$ cat src/rtl/apb4_master_pkg.sv
// Shared types and default sizing for the APB4 master bridge.
package apb4_master_pkg;

    localparam int unsigned DEF_ADDR_WIDTH = 32;
    localparam int unsigned DEF_DATA_WIDTH = 32;
    localparam int unsigned DEF_TMO_CYC    = 256;

    typedef enum logic [1:0] {
        IDLE   = 2'd0,
        SETUP  = 2'd1,
        ACCESS = 2'd2,
        RESP   = 2'd3
    } state_t;

    // Wait-counter width; a disabled timeout still needs a 1-bit vector.
    function automatic int unsigned tmo_cnt_width(input int unsigned tmo);
        return (tmo > 0) ? $clog2(tmo + 1) : 1;
    endfunction

endpackage

$ cat src/rtl/apb4_mst_tmo.sv
// Clearable, saturating ACCESS wait counter with a combinational expiry flag.
module apb4_mst_tmo
    import apb4_master_pkg::*;
#(
    parameter int unsigned TMO_CYC = DEF_TMO_CYC
) (
    input  logic clk,
    input  logic rst,
    input  logic clr,
    input  logic inc,
    output logic expire_c
);

    localparam int unsigned CW   = tmo_cnt_width(TMO_CYC);
    localparam int unsigned LAST = (TMO_CYC > 0) ? TMO_CYC - 1 : 0;

    logic [CW-1:0] count;

    always_ff @(posedge clk or posedge rst) begin
        if (rst) begin
            count <= '0;
        end else if (clr) begin
            count <= '0;
        end else if (inc && (count != CW'(TMO_CYC))) begin
            count <= count + CW'(1);
        end
    end

    // Fires on the wait cycle that would make the count reach the limit.
    assign expire_c = (TMO_CYC != 0) && inc && (count == CW'(LAST));

endmodule

$ cat src/rtl/apb4_master_bridge.sv
// Single-outstanding APB4 initiator: valid/ready request in, APB4 transfer,
// valid/ready response out with slave-error and timeout status.
module apb4_master_bridge
    import apb4_master_pkg::*;
#(
    parameter int unsigned ADDR_WIDTH = DEF_ADDR_WIDTH,
    parameter int unsigned DATA_WIDTH = DEF_DATA_WIDTH,
    parameter int unsigned TMO_CYC    = DEF_TMO_CYC
) (
    input  logic                    pclk,
    input  logic                    preset,
    input  logic                    req_valid,
    output logic                    req_ready,
    input  logic                    req_write,
    input  logic [ADDR_WIDTH-1:0]   req_addr,
    input  logic [DATA_WIDTH-1:0]   req_wdata,
    input  logic [DATA_WIDTH/8-1:0] req_strb,
    input  logic [2:0]              req_prot,
    output logic                    rsp_valid,
    input  logic                    rsp_ready,
    output logic [DATA_WIDTH-1:0]   rsp_rdata,
    output logic                    rsp_err,
    output logic                    rsp_tmo,
    output logic [ADDR_WIDTH-1:0]   paddr,
    output logic [2:0]              pprot,
    output logic                    psel,
    output logic                    penable,
    output logic                    pwrite,
    output logic [DATA_WIDTH-1:0]   pwdata,
    output logic [DATA_WIDTH/8-1:0] pstrb,
    input  logic                    pready,
    input  logic [DATA_WIDTH-1:0]   prdata,
    input  logic                    pslverr
);

    localparam int unsigned STRB_WIDTH = DATA_WIDTH / 8;

    state_t state;
    state_t state_next;
    logic   accept_c;
    logic   done_c;
    logic   wait_c;
    logic   expire_c;

    assign wait_c = (state == ACCESS) && !pready;

    apb4_mst_tmo #(
        .TMO_CYC (TMO_CYC)
    ) u_tmo (
        .clk      (pclk),
        .rst      (preset),
        .clr      (accept_c),
        .inc      (wait_c),
        .expire_c (expire_c)
    );

    always_ff @(posedge pclk or posedge preset) begin
        if (preset) begin
            state <= IDLE;
        end else begin
            state <= state_next;
        end
    end

    always_comb begin
        state_next = state;
        accept_c   = 1'b0;
        done_c     = 1'b0;
        case (state)
            IDLE: begin
                if (req_valid) begin
                    accept_c   = 1'b1;
                    state_next = SETUP;
                end
            end
            SETUP: begin
                state_next = ACCESS;
            end
            ACCESS: begin
                // pready on the limit cycle completes normally
                if (pready) begin
                    done_c     = 1'b1;
                    state_next = RESP;
                end else if (expire_c) begin
                    state_next = RESP;
                end
            end
            RESP: begin
                if (rsp_ready) begin
                    state_next = IDLE;
                end
            end
            default: begin
                state_next = IDLE;
            end
        endcase
    end

    assign req_ready = (state == IDLE);
    assign rsp_valid = (state == RESP);

    // APB phase controls follow the next state so they are glitch-free.
    always_ff @(posedge pclk or posedge preset) begin
        if (preset) begin
            psel    <= 1'b0;
            penable <= 1'b0;
        end else begin
            psel    <= (state_next == SETUP) || (state_next == ACCESS);
            penable <= (state_next == ACCESS);
        end
    end

    // Transfer payload is loaded only on acceptance and held otherwise.
    always_ff @(posedge pclk or posedge preset) begin
        if (preset) begin
            paddr  <= '0;
            pwrite <= 1'b0;
            pwdata <= '0;
            pstrb  <= '0;
            pprot  <= '0;
        end else if (accept_c) begin
            paddr  <= req_addr;
            pwrite <= req_write;
            pwdata <= req_wdata;
            pstrb  <= req_write ? req_strb : STRB_WIDTH'(0);
            pprot  <= req_prot;
        end
    end

    always_ff @(posedge pclk or posedge preset) begin
        if (preset) begin
            rsp_rdata <= '0;
            rsp_err   <= 1'b0;
            rsp_tmo   <= 1'b0;
        end else if (done_c) begin
            rsp_rdata <= (pwrite || pslverr) ? DATA_WIDTH'(0) : prdata;
            rsp_err   <= pslverr;
            rsp_tmo   <= 1'b0;
        end else if (expire_c) begin
            rsp_rdata <= '0;
            rsp_err   <= 1'b1;
            rsp_tmo   <= 1'b1;
        end
    end

endmodule

$ cat config.mk
export PLATFORM = ihp-sg13g2
export DESIGN_NAME = apb4_master_bridge
export DESIGN_NICKNAME = d
export VERILOG_FILES = /design/src/rtl/apb4_master_pkg.sv /design/src/rtl/apb4_mst_tmo.sv /design/src/rtl/apb4_master_bridge.sv
export SDC_FILE = /design/constraint.sdc
export NUM_CORES = 1
export LEC_CHECK = 0
export BUFFER_PORTS_ARGS = -buffer_cell sg13g2_buf_2
export CAP_MARGIN = 20
export CORE_ASPECT_RATIO = 0.5
export CORE_MARGIN = 24
export CORE_UTILIZATION = 49
export CTS_CLUSTER_DIAMETER = 60
export DETAILED_ROUTE_END_ITERATION = 6
export GPL_ROUTABILITY_DRIVEN = 0
export PLACE_DENSITY = 0.79
export SLEW_MARGIN = 20
export SYNTH_ARGS = -nofsm -noshare
export SYNTH_HDL_FRONTEND = slang
export SYNTH_SLANG_ARGS = --single-unit
$ cat constraint.sdc
create_clock -name pclk -period 2.55 [get_ports pclk]
set_input_delay 0.1275 -clock pclk [delete_from_list [all_inputs] [get_ports pclk]]
set_output_delay 0.1275 -clock pclk [all_outputs]
set_load 0.02 [all_outputs]
==> summary.txt, run 1 <==
Worst hold path
  – HP Class: in2reg

Worst setup path
  – Critical path launch point type: flip-flop
  – Worst Reg2Reg Path Length in Cells: 7
  – CP endpoint kind: flip-flop
  – Slowest stage delay, CP: 0.41 ns
  – Crit Reg-Reg Endpoint: pstrb[2]
  – CP Class: reg2reg
  – CP Max Fanout: 8
  – Critical-path top delay cell: dlygate4sd3_1
  – Arrival @ worst endpoint: 1.90 ns
  – Worst R2R Start: state[0]
  – Crit-path cells: nor2_1 -> and2_1 -> buf_1 -> buf_1 -> nand3_1 -> dlygate4sd3_1 -> o21ai_1
  – CP most frequent cell: buf_1
  – Crit path launch: state[0]
  – Reg-to-reg setup timing slack: 0.87 ns
  – Crit path to: pstrb[2]
  – Req. time, crit path: 2.77 ns

Global routing
  – Global-route wire length before repair: 38.0 mm
  – Number of global-route vias before repair: 4528
  – Overflow after GRT: 0
  – Gr usage total: 10.3%
  – Largest net degree at the start of global routing: 17
  – Initial antenna violation count: 0

Floorplanning
  – Core region area: 0.0170 mm^2
  – Die Height: 142 um
  – Initial Util: 50.8%
  – # Taps: 0
  – Die area: 0.0335 mm^2
  – FP Rows: 24
  – Die Span X: 236 um
  – I/O pin count: 220

Outcome
  – Failing checks: max-fanout violations
  – Outcome: complete, but fails checks

Clock network
  – Clock latency on the worst-skew pair: 0.36 ns
  – CTS tree: done
  – Post-cts sizing count: 0
  – Clk pin slew, worst setup/hold paths: 0.02 ns
  – Root Driver: buf_8
  – Setup Fix Bufs, Post-CTS: 0
  – Clock Sinks: 119
  – Clock Path Buffers: 3
  – H-tree depth: 5
  – TritonCTS Buffers: 49

Timing
  – Rel. slew slack: 86.8%
  – Crit share post-route: 65.9%
  – Max Slew Vio Count: 0
  – F_max: 595 MHz
  – Max Clock Skew: 0.00582 ns
  – Hold_ws: 0.00826 ns
  – Hold Violations, Final: 0
  – Setup violations, final: 0
  – Worst Max-Slew Pin Slew: 0.330 ns
  – Pins over their fanout limit: 1
  – Unrepaired setup endpoints after global routing: no
  – Final setup TNS: 0 ns
  – Min cycle time layout: 1.68 ns

Route
  – Post-route ant nets: 0
  – Drt drc: 0
  – Total number of vias: 4387
  – Starting DRC count in detailed routing: 336
  – Pre-antenna DRT Iters: 4
  – WL Metal4: 969 um
  – Metal3 WL: 9.59 mm
  – Total Wirelength: 26.5 mm
  – Metal2 WL: 16.0 mm
  – Routed len/inst: 35.5 um
  – Routed vias/inst: 5.87

Final layout
  – Final #Nets: 850
  – Most common cell after layout, fill and taps aside: buf_2
  – Layout fillers: 510
  – Diodes inserted: 0
  – Commonest non-fill, non-tap cells in the layout: buf_2, dfrbpq_1, dlygate4sd3_1, mux2_1, buf_1
  – Share of post-route cells with drive strength above 1: 36.5%
  – Layout Area Growth over Synthesis: 61.9%

Placement
  – I/O Buffers: 219
  – Post-DP HPWL: 16.7 mm

Power and ir drop
  – P_leak: 359 nW
  – Maximum vdd drop: 11.7 mV
  – Pwr per Cell Area: 640 mW/mm^2

Synthesis
  – Cells after Synth: 342
  – Mean Syn Cell Area: 25.3 um^2
  – Mapped cell area: 0.00866 mm^2
  – Synthesized flop and latch total: 119
  – Mapped Nets: 452
  – Sequential-to-total area share from yosys stat: 67.3%
  – Yosys warns: 1
  – Synth cell types: 26

Run
  – Maximum capacitance violations: 0
==> sequential cells by signal (all words and copies together) (netlist names) <==
register / flops
pstrb: 4
psel: 1
rsp_err: 1
rsp_rdata: 32
pwdata: 32
u_tmo.count: 9
pwrite: 1
paddr: 32
rsp_tmo: 1
penable: 1
pprot: 3
state: 2
==> through the flow <==
step / worst slack [ns] / cells / total power [W] / utilization, % / area [um^2]
floorplan: 0.176 / 342 / 0.00522 / - / 8660
global placement: 1.13 / 584 / 0.00612 / 63.1 / 10700
detailed placement: 1.05 / 584 / 0.00616 / 63.1 / 10700
CTS: 0.924 / 747 / 0.00888 / 82.3 / 14000
global route: 0.761 / 747 / 0.00930 / 82.3 / 14000
finish: 0.871 / 747 / 0.00897 / 82.3 / 14000
==> routing by layer <==
layer   track usage (%)  vias to the layer above  part of all wire, %
Metal4            0.200                        0                  3.7
Metal1                -                     2080                    -
Metal3             13.4                      136                   36
Metal5                0                        -                    0
Metal2             29.7                     2171                   60
==> cells by family after synthesis <==
family	synth area share [%]
mux	14.7
simple gates	7.90
compound gates	6.25
buf+inv	2.83
flops	67.3
xor+xnor	1.01
==> synth_stat cells <==
| master | instances | area [um^2] |
|---|---|---|
| a22oi_1 | 1 | 10.8 |
| dfrbpq_1 | 119 | 5830 |
| a21oi_1 | 4 | 36.3 |
| nand3_1 | 6 | 54.4 |
| nand4_1 | 1 | 10.9 |
| nor2b_2 | 1 | 12.7 |
| buf_2 | 4 | 36.3 |
| xnor2_1 | 6 | 87.1 |
| buf_4 | 1 | 14.5 |
| nor4_1 | 4 | 43.5 |
| or3_1 | 1 | 12.7 |
| inv_1 | 12 | 65.3 |
| o21ai_1 | 8 | 72.6 |
| mux2_1 | 70 | 1270 |
| nor4_2 | 2 | 43.5 |
| nand2_1 | 7 | 50.8 |
| or4_2 | 1 | 16.3 |
| buf_8 | 3 | 70.8 |
| nor2_1 | 10 | 72.6 |
| and3_1 | 1 | 12.7 |
| nand2b_1 | 3 | 27.2 |
| buf_1 | 8 | 58.1 |
| nor3_1 | 2 | 18.1 |
| a21o_1 | 32 | 406 |
| a221oi_1 | 1 | 14.5 |
| and2_1 | 34 | 308 |
==> what timing repair did <==
item,4_1_cts,5_1_grt
setup endpoints to repair,0,0
hold endpoints to repair,102,0
hold buffers,105,0
==> where the power goes <==
| part | internal, W | switching, W |
|---|---|---|
| combinational | 0.00106 | 0.00119 |
| clock | 0.00187 | 0.000754 |
| sequential | 0.00375 | 0.000341 |
==> worst min-delay path by stage <==
stage	end	cells past startpoint	slack, ns	start
3_5_place_dp	rsp_tmo	2	0.28	rsp_tmo
6_report	rsp_rdata[28]	3	0.008	prdata[28]
2_1_floorplan	rsp_tmo	1	0.20	pready
4_1_cts	rsp_rdata[26]	3	0.0002	prdata[26]
5_1_grt	rsp_rdata[14]	3	0.003	prdata[14]
3_3_place_gp	rsp_tmo	2	0.28	rsp_tmo
==> critical path, delay by kind of cell, from the launching register on <==
kind                   cells  cell delay, ns
AOI/OAI and AO/OA          1            0.04
and+or+nand+nor            3            0.49
buffers and inverters      3            0.79
DFF                        1            0.22
==> cell type report <==
cell class	count	area [um^2]	share of cell area, %
Multi-Input combinational cell	195	2580	18.4
Clock buffer	49	1500	10.7
Clock inverter	9	49.0	0.350
Inverter	12	65.3	0.466
Sequential cell	119	5830	41.6
Timing Repair Buffer	363	3990	28.4
No activity file was read; power rests on OpenSTA's default activity.
==> run 2, diff against run 1 <==
- CORE_UTILIZATION: 49 -> 44
- PLACE_DENSITY: 0.79 -> 0.75
- clock period: 2.55 -> 1.51 ns (I/O delays scaled with it)
==> summary.txt, run 2 (synthesis results as in run 1) <==
Floorplanning
  – I/O pin count: 220 (unchanged)
  – # Taps: 0 (unchanged)
  – Die Span X: 246 um (was 236 um)
  – Core region area: 0.0187 mm^2 (was 0.0170 mm^2)
  – Initial Util: 46.2% (was 50.8%)
  – FP Rows: 25 (was 24)
  – Die area: 0.0363 mm^2 (was 0.0335 mm^2)
  – Die Height: 147 um (was 142 um)

Global routing
  – Overflow after GRT: 0 (unchanged)
  – Gr usage total: 8.96% (was 10.3%)
  – Largest net degree at the start of global routing: 17 (unchanged)
  – Global-route wire length before repair: 36.4 mm (was 38.0 mm)
  – Initial antenna violation count: 0 (unchanged)
  – Number of global-route vias before repair: 4558 (was 4528)

Placement
  – Inst Count DP: 590 (was 584)
  – I/O Buffers: 219 (unchanged)
  – Post-DP HPWL: 17.2 mm (was 16.7 mm)

Timing
  – F_max: 682 MHz (was 595 MHz)
  – Min cycle time layout: 1.47 ns (was 1.68 ns)
  – Hold Violations, Final: 0 (unchanged)
  – Setup violations, final: 0 (unchanged)
  – Crit share post-route: 97.2% (was 65.9%)
  – Hold_ws: 0.153 ns (was 0.00826 ns)
  – Pins over their fanout limit: 1 (unchanged)
  – Final setup TNS: 0 ns (unchanged)
  – Rel. slew slack: 89.2% (was 86.8%)
  – Unrepaired setup endpoints after global routing: no (unchanged)
  – Max Slew Vio Count: 0 (unchanged)
  – Worst Max-Slew Pin Slew: 0.271 ns (was 0.330 ns)
  – Max Clock Skew: 0.00846 ns (was 0.00582 ns)

Worst setup path
  – CP Max Fanout: 8 (unchanged)
  – CP endpoint kind: flip-flop (unchanged)
  – Critical path launch point type: flip-flop (unchanged)
  – Req. time, crit path: 1.74 ns (was 2.77 ns)
  – Crit-path cells: nor2_1 -> and2_1 -> buf_1 -> nand3_1 -> dlygate4sd3_1 -> o21ai_1 (was nor2_1 -> and2_1 -> buf_1 -> buf_1 -> nand3_1 -> dlygate4sd3_1 -> o21ai_1)
  – Slowest stage delay, CP: 0.43 ns (was 0.41 ns)
  – Worst R2R Start: state[0] (unchanged)
  – Reg-to-reg setup timing slack: 0.04 ns (was 0.87 ns)
  – Crit Reg-Reg Endpoint: pstrb[2] (unchanged)
  – Arrival @ worst endpoint: 1.69 ns (was 1.90 ns)
  – Crit path launch: state[0] (unchanged)
  – CP Class: reg2reg (unchanged)
  – Worst Reg2Reg Path Length in Cells: 6 (was 7)
  – Critical-path top delay cell: dlygate4sd3_1 (unchanged)

Clock network
  – Clock Path Buffers: 3 (unchanged)
  – Root Driver: buf_8 (unchanged)
  – TritonCTS Buffers: 49 (unchanged)
  – Clock latency on the worst-skew pair: 0.36 ns (about the same)
  – CTS tree: done (unchanged)
  – Clock Sinks: 119 (unchanged)
  – Clk pin slew, worst setup/hold paths: 0.03 ns (was 0.02 ns)
  – H-tree depth: 5 (unchanged)

Run
  – Maximum capacitance violations: 0 (unchanged)

Final layout
  – Most common cell after layout, fill and taps aside: buf_2 (unchanged)
  – Layout fillers: 662 (was 510)
  – Post-Route Utilization: 76.1% (was 82.3%)
  – Layout Area Growth over Synthesis: 64.7% (was 61.9%)
  – Filler-free cell count of the finished design: 767 (was 747)
  – Share of post-route cells with drive strength above 1: 36.9% (was 36.5%)
  – Biggest regs: paddr (32), pwdata (32), rsp_rdata (32) (unchanged)
  – Diodes inserted: 0 (unchanged)
  – Commonest non-fill, non-tap cells in the layout: buf_2, dfrbpq_1, dlygate4sd3_1, mux2_1, buf_1 (unchanged)
  – Final #Nets: 870 (was 850)

Outcome
  – Outcome: complete, but fails checks (unchanged)
  – Failing checks: max-fanout violations (unchanged)

Power and ir drop
  – P_leak: 448 nW (was 359 nW)
  – Maximum vdd drop: 11.0 mV (was 11.7 mV)
  – Pwr per Cell Area: 1060 mW/mm^2 (was 640 mW/mm^2)

Route
  – Pre-antenna DRT Iters: 4 (unchanged)
  – Routed len/inst: 32.9 um (was 35.5 um)
  – Total Wirelength: 25.3 mm (was 26.5 mm)
  – Routed vias/inst: 5.68 (was 5.87)
  – Drt drc: 0 (unchanged)
  – Total number of vias: 4359 (was 4387)
  – Post-route ant nets: 0 (unchanged)
  – Starting DRC count in detailed routing: 245 (was 336)

Worst hold path
  – HP Class: in2async (was in2reg)
## run 2: cell types whose count changed in the layout (fill, tap and decap cells not counted), sizes merged
cell         change
dlygate4sd3      +7
buf             +13
## run 2: worst max-delay path by stage
| stage | endpoint |
|---|---|
| finish | pstrb[2] |
| global route | pstrb[2] |
| CTS | rsp_rdata[23] |
| detailed placement | rsp_rdata[23] |
| global placement | rsp_rdata[19] |
| floorplan | paddr[0] |
## run 2: worst max-delay path, delay by kind of cell (launching register included)
kind	cells	cell delay, ns
DFF	1	0.23
AOI/OAI and AO/OA	1	0.04
buffers and inverters	2	0.61
and+or+nand+nor	3	0.45
## run 2: what timing repair did
item,CTS,global route
endpoints found under the setup margin,0,32
setup buffers,0,7
gates resized for setup,0,0
endpoints found under the hold margin,109,0
hold buffers,112,0
## run 2: area by class of cell
cell class / count / area (um^2) / area share (%)
clock inverter: 9 / 49.0 / 0.344
inverter: 12 / 67.1 / 0.471
timing repair buffer: 383 / 4220 / 29.6
multi-input combinational: 195 / 2580 / 18.1
clock buffer: 49 / 1500 / 10.6
sequential: 119 / 5830 / 40.9
## run 2: through the flow
step                setup WS [ns]  area, um^2  power [W]
global route              0.00482       14300     0.0157
detailed placement         0.0923       10800     0.0104
finish                     0.0429       14300     0.0151
global placement            0.153       10800     0.0104
floorplan                   0.183        8660    0.00880
CTS                        0.0745       14200     0.0150
## run 2: power by group
part	switching (W)	total [W]	internal, W
combinational	0.00196	0.00379	0.00183
sequential	0.000563	0.00690	0.00634
clock	0.00125	0.00440	0.00315
total	0.00378	0.0151	0.0113
## run 2: per-layer routing
layer | wire length (um) | global-route usage (%)
Metal5 | 88 | 0
Metal4 | 817 | 0.109
Metal2 | 16100 | 26.7
Metal3 | 8250 | 11.0
